## src/rtl/cpu_axi_pkg.sv

```systemverilog
// Shared types and constants for the CPU-side AXI port arbiter.
package cpu_axi_pkg;

  typedef enum logic [2:0] {
    IDLE,
    RD_ADDR,
    RD_DATA,
    WR_REQ,
    WR_RESP
  } state_t;

  localparam logic [3:0] ID_INST = 4'd0;
  localparam logic [3:0] ID_DATA = 4'd1;

  localparam logic [2:0] SIZE_B = 3'd0;
  localparam logic [2:0] SIZE_H = 3'd1;
  localparam logic [2:0] SIZE_W = 3'd2;

endpackage

```

## src/rtl/axi_port_arbiter.sv

```systemverilog
// Serialises IF fetches and MEM loads/stores onto one AXI master port,
// one transaction outstanding; data requests win over fetches.
module axi_port_arbiter
  import cpu_axi_pkg::*;
#(
  parameter int ADDR_W = 32,
  parameter int DATA_W = 32
) (
  input  logic              clk,
  input  logic              rst,
  input  logic              inst_req,
  input  logic [ADDR_W-1:0] inst_addr,
  output logic              inst_addr_ok,
  output logic [DATA_W-1:0] inst_rdata,
  output logic              inst_data_ok,
  input  logic              data_req,
  input  logic              data_wr,
  input  logic [2:0]        data_size,
  input  logic [3:0]        data_wstrb,
  input  logic [ADDR_W-1:0] data_addr,
  input  logic [DATA_W-1:0] data_wdata,
  output logic              data_addr_ok,
  output logic [DATA_W-1:0] data_rdata,
  output logic              data_data_ok,
  output logic [3:0]        arid,
  output logic [ADDR_W-1:0] araddr,
  output logic [2:0]        arsize,
  output logic              arvalid,
  input  logic              arready,
  input  logic [DATA_W-1:0] rdata,
  input  logic              rvalid,
  output logic              rready,
  output logic [ADDR_W-1:0] awaddr,
  output logic [2:0]        awsize,
  output logic              awvalid,
  input  logic              awready,
  output logic [DATA_W-1:0] wdata,
  output logic [3:0]        wstrb,
  output logic              wvalid,
  input  logic              wready,
  input  logic              bvalid,
  output logic              bready
);

  state_t state, state_next;

  logic [ADDR_W-1:0] addr_q;
  logic [2:0]        size_q;
  logic [3:0]        wstrb_q;
  logic [DATA_W-1:0] wdata_q;
  logic              owner_q;   // 1 = data requester
  logic              aw_done, w_done;
  logic              aw_fin, w_fin;

  // A handshake completing this cycle counts as done, so both may finish together.
  assign aw_fin = aw_done | awready;
  assign w_fin  = w_done  | wready;

  always_ff @(posedge clk) begin
    if (!rst) state <= IDLE;
    else      state <= state_next;
  end

  always_comb begin
    state_next = state;
    unique case (state)
      IDLE: begin
        if (data_req)      state_next = data_wr ? WR_REQ : RD_ADDR;
        else if (inst_req) state_next = RD_ADDR;
      end
      RD_ADDR: if (arready)         state_next = RD_DATA;
      RD_DATA: if (rvalid)          state_next = IDLE;
      WR_REQ:  if (aw_fin && w_fin) state_next = WR_RESP;
      WR_RESP: if (bvalid)          state_next = IDLE;
      default:                      state_next = IDLE;
    endcase
  end

  always_comb begin
    data_addr_ok = rst && (state == IDLE) && data_req;
    inst_addr_ok = rst && (state == IDLE) && inst_req && !data_req;
    arvalid      = (state == RD_ADDR);
    rready       = (state == RD_DATA);
    awvalid      = (state == WR_REQ) && !aw_done;
    wvalid       = (state == WR_REQ) && !w_done;
    bready       = (state == WR_RESP);
  end

  assign arid   = owner_q ? ID_DATA : ID_INST;
  assign araddr = {addr_q[ADDR_W-1:2], 2'b00};
  assign arsize = size_q;
  assign awaddr = addr_q;
  assign awsize = size_q;
  assign wdata  = wdata_q;
  assign wstrb  = wstrb_q;

  always_ff @(posedge clk) begin
    if (!rst) begin
      addr_q       <= '0;
      size_q       <= '0;
      wstrb_q      <= '0;
      wdata_q      <= '0;
      owner_q      <= 1'b0;
      aw_done      <= 1'b0;
      w_done       <= 1'b0;
      inst_rdata   <= '0;
      data_rdata   <= '0;
      inst_data_ok <= 1'b0;
      data_data_ok <= 1'b0;
    end else begin
      inst_data_ok <= 1'b0;
      data_data_ok <= 1'b0;

      if (data_addr_ok) begin
        addr_q  <= data_addr;
        size_q  <= data_size;
        wstrb_q <= data_wstrb;
        wdata_q <= data_wdata;
        owner_q <= 1'b1;
      end else if (inst_addr_ok) begin
        addr_q  <= inst_addr;
        size_q  <= SIZE_W;
        owner_q <= 1'b0;
      end

      if (state == RD_DATA && rvalid) begin
        if (owner_q) begin
          data_rdata   <= rdata;
          data_data_ok <= 1'b1;
        end else begin
          inst_rdata   <= rdata;
          inst_data_ok <= 1'b1;
        end
      end

      if (state == WR_REQ) begin
        if (aw_fin && w_fin) begin
          aw_done <= 1'b0;
          w_done  <= 1'b0;
        end else begin
          if (awvalid && awready) aw_done <= 1'b1;
          if (wvalid && wready)   w_done  <= 1'b1;
        end
      end

      if (state == WR_RESP && bvalid) data_data_ok <= 1'b1;
    end
  end

endmodule

```

## config.mk

```make
export PLATFORM = asap7
export DESIGN_NAME = axi_port_arbiter
export DESIGN_NICKNAME = d
export VERILOG_FILES = /design/src/rtl/cpu_axi_pkg.sv /design/src/rtl/axi_port_arbiter.sv
export SDC_FILE = /design/constraint.sdc
export NUM_CORES = 1
export LEC_CHECK = 0
export ABC_AREA = 1
export ABC_CLOCK_PERIOD_IN_PS = 320
export BUFFER_PORTS_ARGS = -buffer_cell BUFx4_ASAP7_75t_R
export CAP_MARGIN = 20
export CORE_MARGIN = 1
export CORE_UTILIZATION = 50
export CORNER = BC
export DETAILED_ROUTE_END_ITERATION = 10
export PLACE_DENSITY = 0.85
export SLEW_MARGIN = 20
export SYNTH_ARGS = -nofsm -noshare
export SYNTH_HDL_FRONTEND = slang
export SYNTH_SLANG_ARGS = --single-unit
```

## constraint.sdc

```tcl
# times in ps, capacitances in fF
create_clock -name clk -period 320 [get_ports clk]
set_clock_uncertainty 15 [all_clocks]
set_input_delay 80 -clock clk [delete_from_list [all_inputs] [get_ports clk]]
set_output_delay 80 -clock clk [all_outputs]
set_load 0.5 [all_outputs]
```

==> metrics.txt, run 1 <==
Num CTS Buffers=17; top cell type by total area after synthesis=DFFHQNx1; Layout area overhead=37.81%; synthesized area per cell=0.1247 µm²; final hold slack=20.80 ps; fin cells=1,197; vias in the first global route=7,277; Primary FF master, synth=DFFHQNx1; Netlist cell types=25; remaining global-route overflow=0; Slew headroom=0.5706; result of the run=finished clean; clock-pin slew on the worst setup and hold paths=14 ps; RSZ-0062 raised after global routing=no; Worst Hold Launch=data_wdata[12]; LEAKAGE=84.40 nW; routability cong.=0.6135; num ports=328; CP Launch Point=state[1]; # fillers=1,004; Setup TNS Final=0 ps; DRT Pass-1 Iters=4; pin count of the biggest net entering global routing=56; via/cell ratio=6.231; post-synth top area share=0.4159; die area=261.1 µm²; ratio of cells with drive above 1 in the final layout=0.3669; final hold violation count=0; Layout Nets=1,225; Area after DPL=130.4 µm²; wl on M2=787 µm; Antenna Cells=0; CTS Sinks=143; share of flip-flops with an asynchronous set or reset=0; num rows=52; top-count cell post-synth=INVx1; IO Port Bufs=322; Setup crit start kind=flip-flop; first-pass GRT wire length=3.712 mm; via count=7,458; M3 WL=991 µm; half-perimeter wire length after placement=1.840 mm; M4 wire length=405 µm; largest family of logic cells by synthesized area=compound AO/OA/AOI/OAI gates; residual DRC count=0; Finished Cell Area=138.2 µm²; cell count after synthesis=804; CTS tree=done; required time worst endpoint=225 ps; Power Density=19,770 nW/µm²; worst-skew pair later-pin latency=62 ps; DRT iter0 DRCs=111; Root Buffer=BUFx4; worst path bufs/invs=2; Routed wire per std cell=1.972 µm; chip height=16.16 µm; Die Span X=16.16 µm; Min Clock Period, post-route=309.5 ps; Top delay family on crit path=simple AND/OR/NAND/NOR gates; Max Slew Vio Count=0; CTS hold repair buffers=0; Post-Route WL=2.360 mm; critical path's slowest cell=DFFHQNx2; top post-synthesis cells by area=DFFHQNx1 (42%), AOI21x1 (12%), OAI21x1 (8.0%); hold crit path type=in2reg; Max Cap Viol=0; CP most frequent cell=NAND2x2; yosys synthesis warning count=1; post-synthesis compound-gate area fraction=0.3260; total core area=197.9 µm²; fmax=3231 MHz; fin crit share=0.9672; Peak VDD IR=0.006973 V; CTS max path bufs=2; Cell Area, Synth=100.3 µm²; top sig layer=M5; crit-path max FO=5; Critical Path AT=215 ps; Yosys reg bits=143; reg2reg start=state[2]; critical path's largest stage delay=50 ps; starting density of the core=0.5067; top cells by count, synth=INVx1 (180), DFFHQNx1 (143), AOI21x1 (104), OAI21x1 (69), AO21x1 (68); H-Tree Depth=4; Seq/Total Area, Yosys=0.4159; Worst-Margin Slew=137.4 ps; Final Setup Violations=0; Power, Total=0.002731 W; worst path cell trace=NAND2x2 -> NOR2x2 -> NAND2x1 -> INVx1 -> NAND2x2 -> NOR2x1 -> BUFx4; Setup CP Type=reg2out; Simple-Gate Fraction of Synth Area=0.09728; Adder-Cell Fraction of Synth Area=0; dpl cells=1,158; xor-xnor portion of the synthesized cell area=0; post-route antenna net violation count=0; GRT Util Overall=0.1104; Critical Path End Type=output port
==> power breakdown <==
part           total (W)  switching [W]  internal, W
logic           0.000907       0.000424     0.000483
registers       0.000965      0.0000803     0.000885
clock network   0.000859       0.000312     0.000547
==> final cells by class <==
class                           count  area (µm²)  area share
Tie cell                            5      0.2187    0.001583
Clock buffer                       24       5.861     0.04242
Sequential cell                   143       41.74      0.3021
Clock inverter                      8       1.268    0.009180
Timing Repair Buffer              345       35.40      0.2562
Multi-Input combinational cell    384       42.50      0.3076
Tap cell                          104       3.033     0.02195
Inverter                          184       8.150     0.05898
==> cells in the final DEF, fill, tap and decap left out, types with 16 or more instances in the layout <==
master and n:
BUFx4 323, INVx1 179, DFFHQNx1 140, AOI21x1 104, OAI21x1 69, AO21x1 68, NOR2x1 40, NAND2x1 40
AOI211x1 32, BUFx10 16
==> layer usage <==
metal / GRT usage / vias to the layer above
M7: 0 / -
M5: 0.05150 / 0
M1: - / 3022
M2: 0.2269 / 3744
M6: 0 / 0
M3: 0.1865 / 523
M4: 0.08740 / 169
==> path summary, 6_finish.rpt <==
kind              slack, ps             end  cells past startpoint
setup reg to reg         59  data_rdata[17]                      8
hold / removal           21       wdata[12]                      3
hold reg to reg          21  inst_rdata[17]                      1
setup / recovery         10    inst_addr_ok                      7
==> state kept, by name, summed over array words and instances, names as in the netlist, 3 cells and up <==
| name | cells |
|---|---|
| awaddr | 32 |
| data_rdata | 32 |
| inst_rdata | 32 |
| wdata | 32 |
| wstrb | 4 |
| arsize | 3 |
| state | 3 |
==> logic make-up (layout without fill, tap and decap cells) <==
kind of cell	after synthesis	after routing
AO/OA/AOI/OAI	281	281
AND/OR/NAND/NOR	103	103
flip-flops	143	143
buffers and inverters	276	561
other	1	5
==> repair_timing <==
item | 4_1_cts | 5_1_grt
resized for setup | 2 | 1
cloned | 0 | 0
setup endpoints to repair | 2 | 2
pin swaps | 0 | 1
setup buffers | 2 | 5
==> worst register-to-register path: stages, from the launching register on <==
cell,delay [ps]
DFFHQNx2,47
BUFx3,17
BUFx3,16
AND3x1,31
NAND2x2,14
NOR2x2,35
BUFx6f,41
NOR2x1,19
AOI211x1,12
==> stage by stage <==
stage	setup WS (ps)	utilization
finish	10.49	0.6983
global route	0.1986	0.6983
CTS	0.4208	0.6960
detailed placement	57.17	0.6589
global placement	56.94	0.6589
floorplan	44.75	-
No activity file was read; power rests on OpenSTA's default activity.
==> run 2: changes to the inputs <==
--- a/config.mk
+++ b/config.mk
@@ -13,7 +13,7 @@
 export CORE_UTILIZATION = 50
 export CORNER = BC
 export DETAILED_ROUTE_END_ITERATION = 10
-export PLACE_DENSITY = 0.85
+export PLACE_DENSITY = 0.82
 export SLEW_MARGIN = 20
 export SYNTH_ARGS = -nofsm -noshare
 export SYNTH_HDL_FRONTEND = slang
==> metrics.txt, run 2 (synthesis gave the netlist of run 1 again) <==
result of the run=finished clean (unchanged); M3 WL=997 µm (was 991 µm); starting density of the core=0.5067 (unchanged); critical path's slowest cell=DFFHQNx2 (unchanged); required time worst endpoint=225 ps (about the same); clock share of power=0.319 (was 0.314); Setup CP Type=reg2out (unchanged); routability cong.=0.6040 (was 0.6135); Antenna Cells=0 (unchanged); Hold Path End=wdata[3] (was wdata[12]); Critical Path AT=216 ps (was 215 ps); Combinational Power Share=0.328 (was 0.332); chip height=16.16 µm (unchanged); Top delay family on crit path=flip-flops (was simple AND/OR/NAND/NOR gates); die area=261.1 µm² (unchanged); Max Cap Viol=0 (unchanged); wl on M2=819 µm (was 787 µm); reg2reg start=state[1] (was state[2]); Routed wire per std cell=1.977 µm (was 1.972 µm); vias in the first global route=7,391 (was 7,277); via count=7,452 (was 7,458); CTS tree=done (unchanged); CTS Sinks=143 (unchanged); hold path cells=3 (unchanged); hold crit path type=in2reg (unchanged); Layout area overhead=37.65% (was 37.81%); CTS max path bufs=2 (unchanged); Sw Share=0.2913 (was 0.2989); commonest non-fill, non-tap cell in the layout=BUFx4 (unchanged); ratio of cells with drive above 1 in the final layout=0.3657 (was 0.3669); reg-to-reg slack, setup=65 ps (was 59 ps); IO Port Bufs=322 (unchanged); Setup crit start kind=flip-flop (unchanged); Root Buffer=BUFx4 (unchanged); Power Density=19,860 nW/µm² (was 19,770 nW/µm²); GRT Util Overall=0.1112 (was 0.1104); critical path's largest stage delay=55 ps (was 50 ps); total core area=197.9 µm² (unchanged); Post-Route WL=2.362 mm (was 2.360 mm); num rows=52 (unchanged); Slew headroom=0.5648 (was 0.5706); most frequent cells in the layout=BUFx4 (323), INVx1 (179), DFFHQNx1 (140), AOI21x1 (104), OAI21x1 (69) (unchanged); residual DRC count=0 (unchanged); Layout Nets=1,223 (was 1,225); Finished Cell Area=138.0 µm² (was 138.2 µm²); capturing point of the worst reg2reg path=data_rdata[6] (was data_rdata[17]); pin count of the biggest net entering global routing=57 (was 56); Critical Path End Type=output port (unchanged); num ports=328 (unchanged); fin cells=1,195 (was 1,197); Final Setup Violations=0 (unchanged); first-pass GRT wire length=3.730 mm (was 3.712 mm); Worst-Margin Slew=139.3 ps (was 137.4 ps); clock-pin slew on the worst setup and hold paths=15 ps (was 14 ps); DRT Pass-1 Iters=2 (was 4); final hold violation count=0 (unchanged); LEAKAGE=84.65 nW (was 84.40 nW); post-route antenna net violation count=0 (unchanged); Die Span X=16.16 µm (unchanged); worst path cell trace=INVx2 -> NOR2x2 -> NAND2x1 -> INVx1 -> NAND2x2 -> NOR2x1 -> BUFx4 (was NAND2x2 -> NOR2x2 -> NAND2x1 -> INVx1 -> NAND2x2 -> NOR2x1 -> BUFx4); Area after DPL=130.8 µm² (was 130.4 µm²); Max Slew Vio Count=0 (unchanged); via/cell ratio=6.236 (was 6.231); fin crit share=0.9707 (was 0.9672); r2r worst-path depth=8 (unchanged); half-perimeter wire length after placement=1.857 mm (was 1.840 mm); Peak VDD IR=0.005390 V (was 0.006973 V); remaining global-route overflow=0 (unchanged); fmax=3219 MHz (was 3231 MHz); crit-path max FO=6 (was 5); dpl cells=1,159 (was 1,158); worst-skew pair later-pin latency=61 ps (was 62 ps); DRT iter0 DRCs=130 (was 111); Internal Power=0.001942 W (was 0.001915 W); H-Tree Depth=4 (unchanged); Num CTS Buffers=17 (unchanged); Min Clock Period, post-route=310.6 ps (was 309.5 ps); Worst Hold Launch=data_wdata[3] (was data_wdata[12]); Seq pwr share=0.354 (was 0.353); worst path bufs/invs=3 (was 2); M4 wire length=400 µm (was 405 µm); NetSw=0.0007983 W (was 0.0008164 W)
## run 2: cell types whose count changed in the layout (fill, tap and decap cells not counted)
cell / before / now
INVx5: 4 / 1
CKINVDCx5p33: 1 / 0
BUFx6f: 9 / 8
BUFx3: 14 / 12
INVx3: 1 / 2
BUFx2: 1 / 0
INVx6: 1 / 2
BUFx4f: 0 / 3
BUFx24: 5 / 6
CKINVDCx6p67: 1 / 0
BUFx12: 1 / 2
## run 2: worst max-delay path by stage
stage	start	end	slack (ps)	depth (start not counted)
floorplan	rst	inst_addr_ok	45	6
global placement	rst	inst_addr_ok	58	6
detailed placement	rst	inst_addr_ok	58	6
CTS	state[2]	inst_addr_ok	0.2	7
global route	state[0]	inst_addr_ok	-0.1	7
finish	state[0]	inst_addr_ok	9	7
## run 2: tightest hold or removal path, cell delays in order
cell and delay, ps:
BUFx4 16, OAI21x1 8, AOI21x1 6
## run 2: final cells by class
cell class | instances | area (µm²)
fillers | 1028 | 59.87
multi-input cells | 384 | 42.50
flip-flops and latches | 143 | 41.74
repair buffers | 343 | 35.52
inverters | 184 | 8.150
clock buffers | 27 | 6.371
well taps | 104 | 3.033
clock inverters | 5 | 0.4811
tie cells | 5 | 0.2187
## run 2: repair_timing
| item | in CTS | in global routing |
|---|---|---|
| pin swaps | 0 | 1 |
| setup buffers | 0 | 4 |
| gates resized for setup | 2 | 1 |
| endpoints found under the setup margin | 1 | 1 |
| hold buffers | 0 | 0 |
## run 2: power groups by stage
| stage | combinational (W) | sequential [W] | clock, W |
|---|---|---|---|
| after floorplan | 0.000574 | 0.000975 | 0 |
| after global placement | 0.000886 | 0.000991 | 0 |
| after detailed placement | 0.000890 | 0.000991 | 0 |
| after CTS | 0.000893 | 0.000971 | 0.000879 |
| after global routing | 0.000941 | 0.000976 | 0.000901 |
| final | 0.000898 | 0.000969 | 0.000873 |
## run 2: stage by stage
stage	TNS (ps)	power [W]	hold slack, ps	setup slack [ps]	util
finish	0	0.002741	19.91	9.364	0.6975
global route	-0.1044	0.002817	17.47	-0.1044	0.6975
CTS	0	0.002742	19.36	0.1553	0.6956
detailed placement	0	0.001881	21.18	57.65	0.6608
global placement	0	0.001876	20.82	57.79	0.6608
floorplan	0	0.001549	20.13	44.75	-
## run 2: layer usage
metal | share of wire | up-vias | track usage
M1 | - | 3018 | -
M2 | 0.35 | 3740 | 0.2262
M3 | 0.42 | 532 | 0.1942
M4 | 0.17 | 160 | 0.08980
M5 | 0.061 | 2 | 0.04344
M6 | 0 | 0 | 0
M7 | 0 | - | 0
==> run 3: changes to the inputs <==
--- a/config.mk
+++ b/config.mk
@@ -6,14 +6,14 @@
 export NUM_CORES = 1
 export LEC_CHECK = 0
 export ABC_AREA = 1
-export ABC_CLOCK_PERIOD_IN_PS = 320
+export ABC_CLOCK_PERIOD_IN_PS = 260
 export BUFFER_PORTS_ARGS = -buffer_cell BUFx4_ASAP7_75t_R
 export CAP_MARGIN = 20
 export CORE_MARGIN = 1
-export CORE_UTILIZATION = 50
+export CORE_UTILIZATION = 36
 export CORNER = BC
 export DETAILED_ROUTE_END_ITERATION = 10
-export PLACE_DENSITY = 0.82
+export PLACE_DENSITY = 0.66
 export SLEW_MARGIN = 20
 export SYNTH_ARGS = -nofsm -noshare
 export SYNTH_HDL_FRONTEND = slang
==> constraint.sdc (replaced) <==
# times in ps, capacitances in fF
create_clock -name clk -period 260 [get_ports clk]
set_clock_uncertainty 15 [all_clocks]
set_input_delay 65 -clock clk [delete_from_list [all_inputs] [get_ports clk]]
set_output_delay 65 -clock clk [all_outputs]
set_load 0.5 [all_outputs]
==> metrics.txt, run 3 (synthesis gave the netlist of run 1 again) <==
result of the run=complete, but fails checks (was finished clean); failing checks=negative setup slack; LEAKAGE=85.72 nW (was 84.65 nW); num rows=61 (was 52); ratio of cells with drive above 1 in the final layout=0.3791 (was 0.3657); Critical Path End Type=output port (unchanged); GRT Util Overall=0.08791 (was 0.1112); Die Span X=18.69 µm (was 16.16 µm); Top delay family on crit path=simple AND/OR/NAND/NOR gates (was flip-flops); Antenna Cells=0 (unchanged); die area=349.2 µm² (was 261.1 µm²); M3 WL=1.009 mm (was 997 µm); crit-path max FO=3 (was 6); commonest non-fill, non-tap cell in the layout=BUFx4 (unchanged); Peak VDD IR=0.007606 V (was 0.005390 V); M4 wire length=382 µm (was 400 µm); half-perimeter wire length after placement=1.976 mm (was 1.857 mm); critical path's largest stage delay=43 ps (was 55 ps); fin crit share=1.020; most frequent cells in the layout=BUFx4 (319), INVx1 (177), DFFHQNx1 (143), AOI21x1 (104), OAI21x1 (69) (was BUFx4 (323), INVx1 (179), DFFHQNx1 (140), AOI21x1 (104), OAI21x1 (69)); Slew headroom=0.4988 (was 0.5648); final hold slack=4.296 ps (was 19.91 ps); wl on M2=950 µm (was 819 µm); chip height=18.69 µm (was 16.16 µm); final hold violation count=0 (unchanged); hold crit path type=in2reg (unchanged); post-route antenna net violation count=0 (unchanged); required time worst endpoint=180 ps (was 225 ps); H-Tree Depth=4 (unchanged); worst path bufs/invs=2 (was 3); CTS max path bufs=2 (unchanged); residual DRC count=0 (unchanged); Layout area overhead=39.84% (was 37.65%); starting density of the core=0.3660 (was 0.5067); via count=7,403 (was 7,452); RSZ-0062 raised after global routing=yes; DRT iter0 DRCs=77 (was 130); CTS hold repair buffers=0 (unchanged); Setup CP Type=reg2out (unchanged); Setup crit start kind=flip-flop (unchanged); total core area=273.9 µm² (was 197.9 µm²); Min Clock Period, post-route=265.2 ps; IO Port Bufs=322 (unchanged); CTS Sinks=143 (unchanged); Root Buffer=BUFx4 (unchanged); first-pass GRT wire length=3.875 mm (was 3.730 mm); fmax=3771 MHz; Critical Path AT=185 ps (was 216 ps); clock-pin slew on the worst setup and hold paths=17 ps (was 15 ps); CP most frequent cell=NAND2x2; Max Slew Vio Count=0 (unchanged); num ports=328 (unchanged); vias in the first global route=7,545 (was 7,391); Worst-Margin Slew=160.4 ps (was 139.3 ps); Power Density=23,610 nW/µm² (was 19,860 nW/µm²); worst-skew pair later-pin latency=64 ps (was 61 ps); Post-Route WL=2.510 mm (was 2.362 mm); Routed wire per std cell=2.041 µm (was 1.977 µm); Setup TNS Final=-10.25 ps (was 0 ps); worst path cell trace=NAND2x2 -> NOR2x2 -> NAND2x2 -> INVx2 -> NAND2x2 -> NOR2x1 -> BUFx4f (was INVx2 -> NOR2x2 -> NAND2x1 -> INVx1 -> NAND2x2 -> NOR2x1 -> BUFx4); remaining global-route overflow=0 (unchanged); Final Setup Violations=2 (was 0); Final WS setup=-5.182 ps (was 9.364 ps); Num CTS Buffers=17 (unchanged); DRT Pass-1 Iters=4 (was 2); Max Cap Viol=0 (unchanged); critical path's slowest cell=DFFHQNx1 (was DFFHQNx2); pin count of the biggest net entering global routing=43 (was 57); routability cong.=0.5888 (was 0.6040); CTS tree=done (unchanged); Layout Nets=1,240 (was 1,223); via/cell ratio=6.019 (was 6.236)
-- run 3: cell count changes in the layout (fill, tap and decap cells not counted), moves of 3 or more --
cell | previous run | this run
BUFx24 | 6 | 3
BUFx3 | 12 | 24
DFFHQNx1 | 140 | 143
BUFx4 | 323 | 319
BUFx6f | 8 | 14
DFFHQNx2 | 3 | 0
-- run 3: worst register-to-register path: stages, from the launching register on --
cell and delay [ps]:
DFFHQNx1 45, BUFx3 23, INVx2 9, AND3x4 19, BUFx3 16, NAND2x2 11, NOR2x1 14, BUFx3 29
AO21x1 35, AOI21x1 10
-- run 3: stage by stage --
stage	power (W)	instance area, µm²	utilization	std cells	setup WS [ps]
final	0.003310	140.2	0.5119	1230	-5.182
after global routing	0.003416	140.2	0.5119	1230	-13.31
after detailed placement	0.002337	132.2	0.4826	1188	25.41
after CTS	0.003321	139.7	0.5102	1227	-10.86
after global placement	0.002335	132.2	0.4826	1188	26.29
after floorplan	0.001906	100.4	-	808	10.43
-- run 3: layout make-up --
type	instances	area, µm²
fill	1478	133.7
multi-input combinational	384	42.88
sequential	143	41.70
timing repair buffer	360	37.06
inverter	184	8.179
clock buffer	20	4.680
tap	122	3.558
clock inverter	12	1.939
tie	5	0.2187
-- run 3: final timing paths --
check,startpoint,end,slack (ps),cells after the start
setup / recovery,state[2],inst_addr_ok,-5,7
hold / removal,data_wdata[13],wdata[13],4,3
setup reg to reg,state[1],inst_rdata[18],21,9
hold reg to reg,wdata[22],wdata[22],21,1
-- run 3: per-layer routing --
metal / part of all wire / track usage / up-vias
M1: - / - / 3051
M2: 0.38 / 0.1863 / 3731
M3: 0.40 / 0.1490 / 452
M4: 0.15 / 0.06513 / 165
M5: 0.067 / 0.03865 / 4
M6: 0 / 0 / 0
M7: 0 / 0 / -
-- run 3: report_power, final --
group          switching [W]  leakage, nW  internal, W
clock network       0.000407         5.65     0.000555
logic               0.000542         56.7     0.000627
registers          0.0000941         23.4      0.00109
-- run 3: timing repair --
item / in CTS / in global routing
resized for setup: 11 / 3
endpoints found under the setup margin: 5 / 6
pin swaps: 6 / 5
setup buffers: 7 / 3
